### config.mk
export PLATFORM = asap7
export DESIGN_NAME = alu_result_cmp
export DESIGN_NICKNAME = d
export VERILOG_FILES = /design/src/rtl/alu_check_pkg.sv /design/src/rtl/alu_result_cmp.sv
export SDC_FILE = /design/constraint.sdc
export NUM_CORES = 1
export LEC_CHECK = 0
export ABC_AREA = 1
export BUFFER_PORTS_ARGS = -buffer_cell BUFx2_ASAP7_75t_R
export CAP_MARGIN = 20
export CORE_AREA = 1 1 5.1 5.3
export CORNER = BC
export DETAILED_ROUTE_END_ITERATION = 8
export DIE_AREA = 0 0 6.1 6.3
export GPL_ROUTABILITY_DRIVEN = 0
export PLACE_DENSITY = 0.73
export SLEW_MARGIN = 10
export SYNTH_ARGS = -nofsm -noshare
export SYNTH_HDL_FRONTEND = slang
export SYNTH_SLANG_ARGS = --single-unit
### constraint.sdc
# times in ps, capacitances in fF
create_clock -name vclk -period 115
set_input_delay 17.25 -clock vclk [all_inputs]
set_output_delay 17.25 -clock vclk [all_outputs]
set_load 2 [all_outputs]
### src/rtl/alu_check_pkg.sv
// Shared types and defaults for the ALU lockstep checker.
// CHECK_FLAGS_EN widens the compare to the zero/negative flags.
package alu_check_pkg;

    localparam int DATA_W_DEF = 16;
    localparam int FUNC_W_DEF = 3;
    localparam int CNT_W_DEF  = 16;

    typedef enum logic [1:0] {
        IDLE,
        RUN,
        DRAIN,
        DONE
    } state_t;

    localparam logic [2:0] FN_ADD  = 3'd0;
    localparam logic [2:0] FN_SUB  = 3'd1;
    localparam logic [2:0] FN_AND  = 3'd2;
    localparam logic [2:0] FN_OR   = 3'd3;
    localparam logic [2:0] FN_XOR  = 3'd4;
    localparam logic [2:0] FN_SHL  = 3'd5;
    localparam logic [2:0] FN_SHR  = 3'd6;
    localparam logic [2:0] FN_PASS = 3'd7;

endpackage

### src/rtl/alu_result_cmp.sv
// Combinational verdict for one behavioral/structural result pair.
// CHECK_FLAGS_EN adds flag agreement and per-ALU flag consistency.
module alu_result_cmp
    import alu_check_pkg::*;
#(
    parameter int DATA_W = DATA_W_DEF
) (
    input  logic [DATA_W-1:0] wb,
    input  logic [DATA_W-1:0] ws,
    input  logic              zb,
    input  logic              nb,
    input  logic              zs,
    input  logic              ns,
    output logic              fail
);

`ifdef CHECK_FLAGS_EN
    logic flag_diff;
    logic self_b;
    logic self_s;

    always_comb begin
        flag_diff = (zb != zs) | (nb != ns);
        self_b    = (zb != (wb == '0)) | (nb != wb[DATA_W-1]);
        self_s    = (zs != (ws == '0)) | (ns != ws[DATA_W-1]);
        fail      = (wb != ws) | flag_diff | self_b | self_s;
    end
`else
    logic unused_flags;

    assign unused_flags = ^{zb, nb, zs, ns};
    assign fail         = (wb != ws);
`endif

endmodule

# Yosys cells after proc, flatten, opt, wreduce, memory -nomap -nowiden
# Cells that the tools add are included.
word_totals:
  register_bits: 0
  latch_bits: 0
  mem_bits_rw: 0
  mem_bits_ro: 0
  in_bits: 36
  out_inout_bits: 1
  wordCells: 1
  n_memories: 0
classes:
  add_sub_neg: 0
  multipliers: 0
  div_mod_pow: 0
  order_cmp: 0
  n_eq_ne: 1
  n_shift: 0
  n_mux: 0
  bitwise_logic: 0
  n_reduce_logical: 0
op_table:
  columns: ["cell", "n"]
  rows:
  - ["$ne A16 B16 Y1", 1]

# Longest topological paths before layout
# Gate-level depths: netlist (run 1).
logic_depth:
  depth_word: 1
  mapped_depth: 5
  mapped_depth_nobuf: 5

# Worst setup path before layout (run 1)
# No wires, ideal clock.
synth_path:
  path_kind: "in2out"
  startpoint: "in ws[0]"
  endpoint: "out fail"
  t_arrival_ps: 75.0
  required_ps: 97.8
  slack_ps: 22.7
  stages: 5
  path_buffers: 0
  cell_sequence: "XOR2x1 NOR2x1 NAND2x1 NOR2x1 NAND2x2"
synth_between:
  elab_chain_len: 1
synth_rtl:
  columns: ["element", "line_no", "rtl"]
  rows:
  - ["from (decl)", "alu_result_cmp.sv:9", "input logic [DATA_W-1:0] ws,"]
  - ["$ne A16 B16 Y1", "alu_result_cmp.sv:32", "assign fail = (wb != ws);"]
  - ["to (decl)", "alu_result_cmp.sv:14", "output logic fail"]
# Every way passes these cells.

# Final worst setup path (run 1)
layout_path:
  startpoint: "in wb[1]"
  endpoint: "out fail"
layout_between:
  elab_chain_len: 1
layout_rtl:
  columns: ["element", "line_no", "rtl"]
  rows:
  - ["from (decl)", "alu_result_cmp.sv:8", "input logic [DATA_W-1:0] wb,"]
  - ["$ne A16 B16 Y1", "alu_result_cmp.sv:32", null]
# Every way passes these cells.

==> impl_results.md, run 1 <==
- Result of the run: complete, but fails checks
- Failing checks: negative setup slack
- Dpl cell area: 7.45 sq um
- Layout area overhead: 116%
- Worst Hold Slack: 89.0 ps
- Crit Path Class: input port to output port
- Worst Setup Slack, final: -0.736 ps
- FF+latch area: 0 sq um
- Antenna-violating nets left: 0
- # fillers: 108
- Share of layout cells above drive strength 1: 53.1%
- Die area: 38.4 sq um
- Static Leak: 6.71 nW
- Critical Path Sink: fail
- Post-synth top cells: 16 x XOR2x1, 10 x NOR2x1, 4 x NAND2x1
- Placed insts: 94
- Cts hold-fix bufs: 0
- CP endpoint kind: output port
- Post-detailed-placement half-perimeter wirelength: 89.4 um
- I/O Pins: 37
- Die X: 6.10 um
- Mean Syn Cell Area: 0.135 sq um
- Post-synthesis simple-gate area fraction: 32.9%
- Area taken by multi-input logic gates: 4.17 sq um
- Largest area contributor in the netlist: XOR2x1
- Post-route clock period utilization: 101%
- Grt ovf: 0
- Adder-cell share of the synthesized area: 0%
- Wire length per cell: 0.989 um
- Sequential cell count: 0
- Pin count of the biggest net entering global routing: 2
- NumNets Final: 102
- Synth warnings: 1
- Total power: 0.0000976 W
- Crit path launch type: input port
- Avg Vias per Cell: 3.53
- Max Fclk: 8.64 GHz
- First-pass GRT wire length: 168 um
- CP arrival: 98 ps
- Worst Max-Slew Pin Slew: 17.1 ps
- RSZ-0062 raised after global routing: true
- Detailed-router iteration count before antenna repair: 2
- Cells after Synth: 31
- Vias in the first global route: 436
- Port bufs: 33
- Cell area after synthesis: 4.17 sq um
- Xor-xnor portion of the synthesized cell area: 67.1%
- Crit path time final: 116 ps
- CP required: 98 ps
- Final setup fails: 1
- Peak supply drop: 0.00217 V
- Row cnt: 15
- DR DRC count: 0
- Antenna diodes: 0
- CP Max Fanout: 1
- Pwr/cell area: 10,800 nW/um^2
- Initial DRC count: 1
- Layout clock buffers: 0
- Sequential fraction of the synthesis area: 0%
- All-Layer GR Usage: 3.27%
- Distinct cells, synth: 4
- Synth top area cells: XOR2x1 67%, NOR2x1 21%, NAND2x1 8.4%
- Core ar.: 16.4 sq um
- Most frequent cell after synthesis: XOR2x1
- Min-Delay Path Class: input port to output port
- Relative slew slack: 94.7%
- Die height: 6.30 um
- Final Cell Area: 9.01 sq um
- MaxCap Viol Count: 0
- Syn nets: 67
- Final Non-Filler Cells: 94
- Largest family of logic cells by synthesized area: XOR/XNOR gates
- DR vias: 332
- Yosys top cell area share: 67.1%
- Initial Util: 25.4%
- Final Max Tran Viols: 0
- Final Hold Vio Count: 0
- CP startpoint: wb[1]
- Complex-gate fraction of the synthesized area: 0%
- WL final: 93 um
- Pre-CTS setup slack: -6.85 ps
[logic make-up after synthesis]
kind of cell              after synthesis
and+or+nand+nor                        15
xor gates and xnor gates               16
[layout by cell type, fill, tap and decap left out]
cell,n
XOR2x1,16
NAND2x1,4
BUFx4f,7
NAND2x2,1
NOR2x1,10
BUFx3,11
BUFx6f,15
[per-layer routing]
layer / track usage (%) / wire length [um]
M2: 6.17 / 24
M3: 5.86 / 39
M4: 1.61 / 12
M5: 2.61 / 17
M6: 0 / 0
M7: 0 / 0
[worst min-delay path by stage]
stage	from	to	slack, ps	cells past startpoint
detailed placement	ws[15]	fail	92	7
CTS	wb[6]	fail	91	7
floorplan	ws[15]	fail	65	5
global route	wb[14]	fail	92	7
finish	ws[9]	fail	89	7
global placement	ws[15]	fail	92	7
[critical path: stages]
cell and delay [ps]:
BUFx6f 9, XOR2x1 14, NOR2x1 10, NAND2x1 11
NOR2x1 13, NAND2x2 10, BUFx3 14
[metrics by stage]
step | setup TNS, ps | utilization (%)
2_1_floorplan | 0 | -
3_3_place_gp | -6.59 | 45.4
3_5_place_dp | -6.85 | 45.4
4_1_cts | -2.01 | 49.8
5_1_grt | -3.90 | 54.9
6_report | -0.736 | 54.9
[layout make-up]
class | count | share of cell area [%]
repair buffers | 33 | 44.0
well taps | 30 | 9.71
multi-input cells | 31 | 46.3
[repair_timing]
item | CTS | global route
pin swaps | 27 | 17
gates resized for setup | 37 | 33
setup buffers | 0 | 0
endpoints found under the setup margin | 1 | 1
[report_power, final]
part | switching [W] | internal (W) | leakage (nW)
Clock | 0 | 0 | 0
Combinational | 0.0000305 | 0.0000671 | 6.71
Sequential | 0 | 0 | 0
Note: power is estimated with default switching activity, not from simulation.
==> run 2, diff against run 1 <==
Settings changed: GPL_ROUTABILITY_DRIVEN 0 to not set, MAX_ROUTING_LAYER set to M5.
==> run 2 against run 1 <==
Against the previous run:
- the flow still finishes with violations (negative setup slack)
- cell count did not move
- count of clock-buffer cells in the layout did not move
- utilization fell by 1.1 points
- via count fell by 1.2%
- sequential cell count did not move
- first-iteration DRC count fell by 100%
- global-route usage rose by 1.0 points
- routed wire length fell by 2.2%
- power fell by 2.5%
- non-clock buffer count did not move
- maximum frequency barely moved
- final area fell by 1.9%
- largest power group unchanged
==> impl_results.md, run 2 (same netlist as run 1, synthesis figures left out) <==
- Final Max Tran Viols: 0 (unchanged)
- Sequential cell count: 0 (unchanged)
- Die X: 6.10 um (unchanged)
- Post-route clock period utilization: 101% (about the same)
- Port bufs: 33 (unchanged)
- Layout area overhead: 112%
- DR DRC count: 0 (unchanged)
- Max Fclk: 8.64 GHz (about the same)
- Slowest stage delay, CP: 14 ps (about the same)
- Core ar.: 16.4 sq um (unchanged)
- FF+latch area: 0 sq um (unchanged)
- All-Layer GR Usage: 4.28% (+1.0 points)
- First-pass GRT wire length: 172 um (+2.4%)
- Min-Delay Path Class: input port to output port
- # fillers: 95 (-12%)
- Crit path launch type: input port
- Commonest non-fill, non-tap cell in the layout: XOR2x1
- RSZ-0062 raised after global routing: true
- Worst Setup Slack, final: -0.732 ps (+0.00360 ps)
- Critical Path Sink: fail
- Post-detailed-placement half-perimeter wirelength: 88.7 um (-0.78%)
- CP required: 98 ps (about the same)
- Share of layout cells above drive strength 1: 53.1% (unchanged)
- Final setup fails: 1 (unchanged)
- Pin count of the biggest net entering global routing: 2 (unchanged)
- I/O Pins: 37 (unchanged)
- Worst Max-Slew Pin Slew: 17.1 ps (-0.0129 ps)
- WL final: 91 um (-2.2%)
- Layout clock buffers: 0 (unchanged)
- Initial DRC count: 0 (-1)
- Most frequent cells in the layout: 16 x XOR2x1, 13 x BUFx3, 11 x BUFx6f, 10 x NOR2x1, 9 x BUFx4f
- Most used cell, CP: NOR2x1
- Relative slew slack: 94.7% (about the same)
- GP Congestion: 0.511
- Final Non-Filler Cells: 94 (unchanged)
- Grt ovf: 0 (unchanged)
- Avg Vias per Cell: 3.49 (-1.2%)
- CP Max Fanout: 1 (unchanged)
- NumNets Final: 102 (unchanged)
- Antenna-violating nets left: 0 (unchanged)
- MaxCap Viol Count: 0 (unchanged)
- Total power: 0.0000952 W (-2.5%)
- Vias in the first global route: 433 (-0.69%)
- Pwr/cell area: 10,800 nW/um^2 (-0.54%)
- Area taken by multi-input logic gates: 4.17 sq um (unchanged)
- Antenna diodes: 0 (unchanged)
- Pre-CTS setup slack: -6.86 ps (-0.0110 ps)
- Static Leak: 6.50 nW (-3.2%)
- Die height: 6.30 um (unchanged)
- GR Layer Usage M2: 7.30% (+1.1 points)
- Failing checks: negative setup slack
- CP cell instances: BUFx6f -> XOR2x1 -> NOR2x1 -> NAND2x1 -> NOR2x1 -> NAND2x2 -> BUFx3
- Slowest cell on the critical path: XOR2x1
- Post-CTS setup buffers: 0 (unchanged)
- Wire length per cell: 0.968 um (-2.2%)
- Initial Util: 25.4% (unchanged)
- Crit Path Class: input port to output port
- M3 usage: 5.61% (-0.24 points)
- CP arrival: 98 ps (about the same)
- Result of the run: complete, but fails checks
- Final Hold Vio Count: 0 (unchanged)
- Crit path time final: 116 ps (-0.00360 ps)
- Busiest grt layer: M2
- DR vias: 328 (-1.2%)
- CP startpoint: wb[1]
- TNS Setup: -0.732 ps (+0.00360 ps)
- Peak supply drop: 0.00223 V (+2.7%)
- CP endpoint kind: output port
- Placed insts: 94 (unchanged)
- Die area: 38.4 sq um (unchanged)
- M4 Resource Use GR: 0.917% (-0.69 points)
- Row cnt: 15 (unchanged)
- Detailed-router iteration count before antenna repair: 1 (-1)
## run 2: repair_timing
item,in CTS,in global routing
endpoints found under the setup margin,1,1
resized for setup,34,30
hold buffers,0,0
gates cloned,0,0
pin swaps,26,19
## run 2: cell type report
type	count	area share, %
multi-input cells	31	47.2
repair buffers	33	42.9
well taps	30	9.90
## run 2: where the power goes
part           switching [W]  total [W]  leakage, nW  internal [W]
registers                  0          0            0             0
logic              0.0000304  0.0000952         6.50     0.0000648
clock network              0          0            0             0
total              0.0000304  0.0000952         6.50     0.0000648
## run 2: metrics by stage
| step | utilization (%) | cell area (sq um) | hold WS [ps] |
|---|---|---|---|
| global placement | 45.4 | 7.45 | 92.4 |
| finish | 53.9 | 8.84 | 88.2 |
| CTS | 49.3 | 8.09 | 91.1 |
| global route | 53.9 | 8.84 | 90.9 |
| detailed placement | 45.4 | 7.45 | 92.2 |
| floorplan | - | 4.17 | 64.8 |
## run 2: worst min path at each step
| stage | startpoint | end | slack, ps | cells after the start |
|---|---|---|---|---|
| floorplan | ws[15] | fail | 65 | 5 |
| global placement | ws[15] | fail | 92 | 7 |
| detailed placement | ws[15] | fail | 92 | 7 |
| CTS | wb[6] | fail | 91 | 7 |
| global route | wb[14] | fail | 91 | 7 |
| finish | wb[14] | fail | 88 | 7 |
## run 2: worst max-delay path, delay by kind of cell
kind          cells  cell delay [ps]
simple gates      4               43
xor+xnor          1               14
buf+inv           2               23
## run 2: layer usage
metal  up-vias  wire length (um)
M2         147                26
M3          35                38
M4          16                 9
M7           -                 0
M1         130                 -
M6           0                 0
M5           0                16
==> run 3, diff against run 2 <==
Settings changed: ABC_AREA 1 to not set, MAX_ROUTING_LAYER M5 to not set, PLACE_DENSITY 0.73 to 0.66.
==> run 3 against run 2 <==
Against the previous run:
- the flow still finishes with violations (negative setup slack)
- cell count is 11% lower
- worst hold slack improved by 4.3 ps
- non-clock buffer count unchanged
- power decreased by 27%
- sequential cell count stayed put
- area after synthesis is 25% lower
- synthesized cell count is 32% lower
- largest cell class unchanged
- maximum frequency down 25%
- first-iteration DRC count is the same
- critical endpoint unchanged
- highest routed layer unchanged
==> impl_results.md, run 3 <==
- Sequential fraction of the synthesis area: 0% (unchanged)
- Die area: 38.4 sq um (unchanged)
- Sequential cell count: 0 (unchanged)
- Combinational fraction of design power: 100.0% (about the same)
- Crit path time final: 153 ps (+37.7 ps)
- Syn nets: 57 (-15%)
- Crit path launch type: input port
- Share of layout cells above drive strength 1: 87.0% (+34 points)
- Peak supply drop: 0.00154 V (-31%)
- TNS Setup: -38.4 ps (-37.7 ps)
- Initial DRC count: 0 (unchanged)
- Synth top area cells: XOR2x2 67%, XOR2x1 17%, OR4x1 9.8%
- Area taken by multi-input logic gates: 3.13 sq um (-25%)
- M4 wire len: 16 um (+78%)
- Detailed-router iteration count before antenna repair: 1 (unchanged)
- Final core utilization: 41.4% (-12 points)
- Avg Vias per Cell: 3.73 (+6.8%)
- Worst Max-Slew Pin Slew: 11.7 ps (-5.32 ps)
- Pint: 0.0000525 W (-19%)
- Antenna diodes: 0 (unchanged)
- DR DRC count: 0 (unchanged)
- Post-detailed-placement half-perimeter wirelength: 84.6 um (-4.6%)
- CP required: 98 ps (about the same)
- Most frequent cells in the layout: 25 x BUFx2, 13 x XOR2x2, 4 x BUFx6f
- # fillers: 89 (-6.3%)
- Relative slew slack: 96.3% (+1.7 points)
- Grt ovf: 0 (unchanged)
- Vias in the first global route: 377 (-13%)
- FF+latch area: 0 sq um (unchanged)
- Slowest cell on the critical path: OR5x1
- Row cnt: 15 (unchanged)
- Sw power: 0.0000167 W (-45%)
- All-Layer GR Usage: 2.73% (-1.6 points)
- Initial Util: 19.1% (-6.3 points)
- Clock power frac: 0% (unchanged)
- Slowest stage delay, CP: 29 ps (+14 ps)
- Commonest non-fill, non-tap cell in the layout: BUFx2
- Pre-CTS setup slack: -39.8 ps (-33.0 ps)
- Worst Hold Slack: 92.5 ps (+4.29 ps)
- Layout clock buffers: 0 (unchanged)
- DR vias: 313 (-4.6%)
- Cell area after synthesis: 3.14 sq um (-25%)
- Layout area overhead: 117%
- Wire length per cell: 1.02 um (+5.8%)
- Post-route clock period utilization: 133% (+33 points)
- Die X: 6.10 um (unchanged)
- Final Max Tran Viols: 0 (unchanged)
- Cts hold-fix bufs: 0 (unchanged)
- M3 wire len: 31 um (-18%)
- Static Leak: 4.87 nW (-25%)
- CP arrival: 136 ps (+38 ps)
- Synth warnings: 1 (unchanged)
- Final Hold Vio Count: 0 (unchanged)
- Mean Syn Cell Area: 0.149 sq um (+11%)
- Crit Path Class: input port to output port
- Pin count of the biggest net entering global routing: 2 (unchanged)
- Distinct cells, synth: 5 (+1)
- Failing checks: negative setup slack
- RSZ-0062 raised after global routing: true
- CP cell instances: BUFx6f -> XOR2x2 -> OR4x1 -> OR5x1 -> OR3x2 -> BUFx3
- Die height: 6.30 um (unchanged)
- Max Fclk: 6.52 GHz (-25%)
- Total power: 0.0000692 W (-27%)
- Port bufs: 33 (unchanged)
- MaxCap Viol Count: 0 (unchanged)
- Core ar.: 16.4 sq um (unchanged)
- Sw frac: 24.1% (-7.9 points)
- I/O Pins: 37 (unchanged)
- Final setup fails: 1 (unchanged)
- Antenna-violating nets left: 0 (unchanged)
- Pwr/cell area: 10,200 nW/um^2 (-5.5%)
- M2 Wirelength: 25 um (-3.8%)
- Post-synth top cells: 13 x XOR2x2, 3 x OR4x1, 3 x XOR2x1
- First-pass GRT wire length: 139 um (-19%)
- CP Max Fanout: 1 (unchanged)
- WL final: 86 um (-5.5%)
- Sequential Power Share: 0% (unchanged)
- Worst Setup Slack, final: -38.4 ps (-37.7 ps)
- Most frequent cell after synthesis: XOR2x2
- NumNets Final: 92 (-9.8%)
- Cells after Synth: 21 (-32%)
- Largest area contributor in the netlist: XOR2x2
- GP Congestion: 0.494 (-3.3%)
- Result of the run: complete, but fails checks
- Min-Delay Path Class: input port to output port
- CP endpoint kind: output port
- Yosys top cell area share: 66.5% (-0.62 points)
## run 3: path summary, 6_finish.rpt
check / startpoint / endpoint / slack [ps] / depth (start not counted)
worst max-delay path: wb[10] / fail / -38 / 6
worst min-delay path: wb[9] / fail / 93 / 5
## run 3: worst max-delay path, delay by kind of cell
| family | cells | cell delay [ps] |
|---|---|---|
| simple gates | 3 | 78 |
| buf+inv | 2 | 23 |
| xor+xnor | 1 | 18 |
## run 3: power by group through the flow
| stage | Clock (W) | Combinational, W | Sequential [W] |
|---|---|---|---|
| global placement | 0 | 0.0000643 | 0 |
| floorplan | 0 | 0.0000348 | 0 |
| finish | 0 | 0.0000692 | 0 |
| detailed placement | 0 | 0.0000645 | 0 |
| global route | 0 | 0.0000716 | 0 |
| CTS | 0 | 0.0000647 | 0 |
## run 3: through the flow
step                      std cells  instance area, sq um
after floorplan                  21                  3.13
after global placement           84                  6.42
after detailed placement         84                  6.42
after CTS                        84                  6.43
after global routing             84                  6.79
final                            84                  6.79
## run 3: area by class of cell
type | count | area share, %
timing repair buffer | 33 | 41.0
multi-input combinational | 21 | 46.1
tap | 30 | 12.9
## run 3: logic make-up after synthesis
family / synth area share [%]
xor+xnor: 83.3
simple gates: 16.7
## run 3: routing by layer
layer  track usage, %  vias to the layer above  part of all wire (%)
M1                  -                      134                     -
M2               4.90                      131                    29
M3               4.72                       35                    36
M4               1.83                       13                    19
M5               2.18                        0                    14
M6                  0                        0                     0
M7                  0                        -                     0
## run 3: what timing repair did
| action | in CTS | in global routing |
|---|---|---|
| endpoints found under the setup margin | 1 | 1 |
| pin swaps | 0 | 7 |
| gates resized for setup | 1 | 16 |
| cloned | 0 | 0 |
| endpoints found under the hold margin | 0 | 0 |
| setup buffers | 0 | 0 |
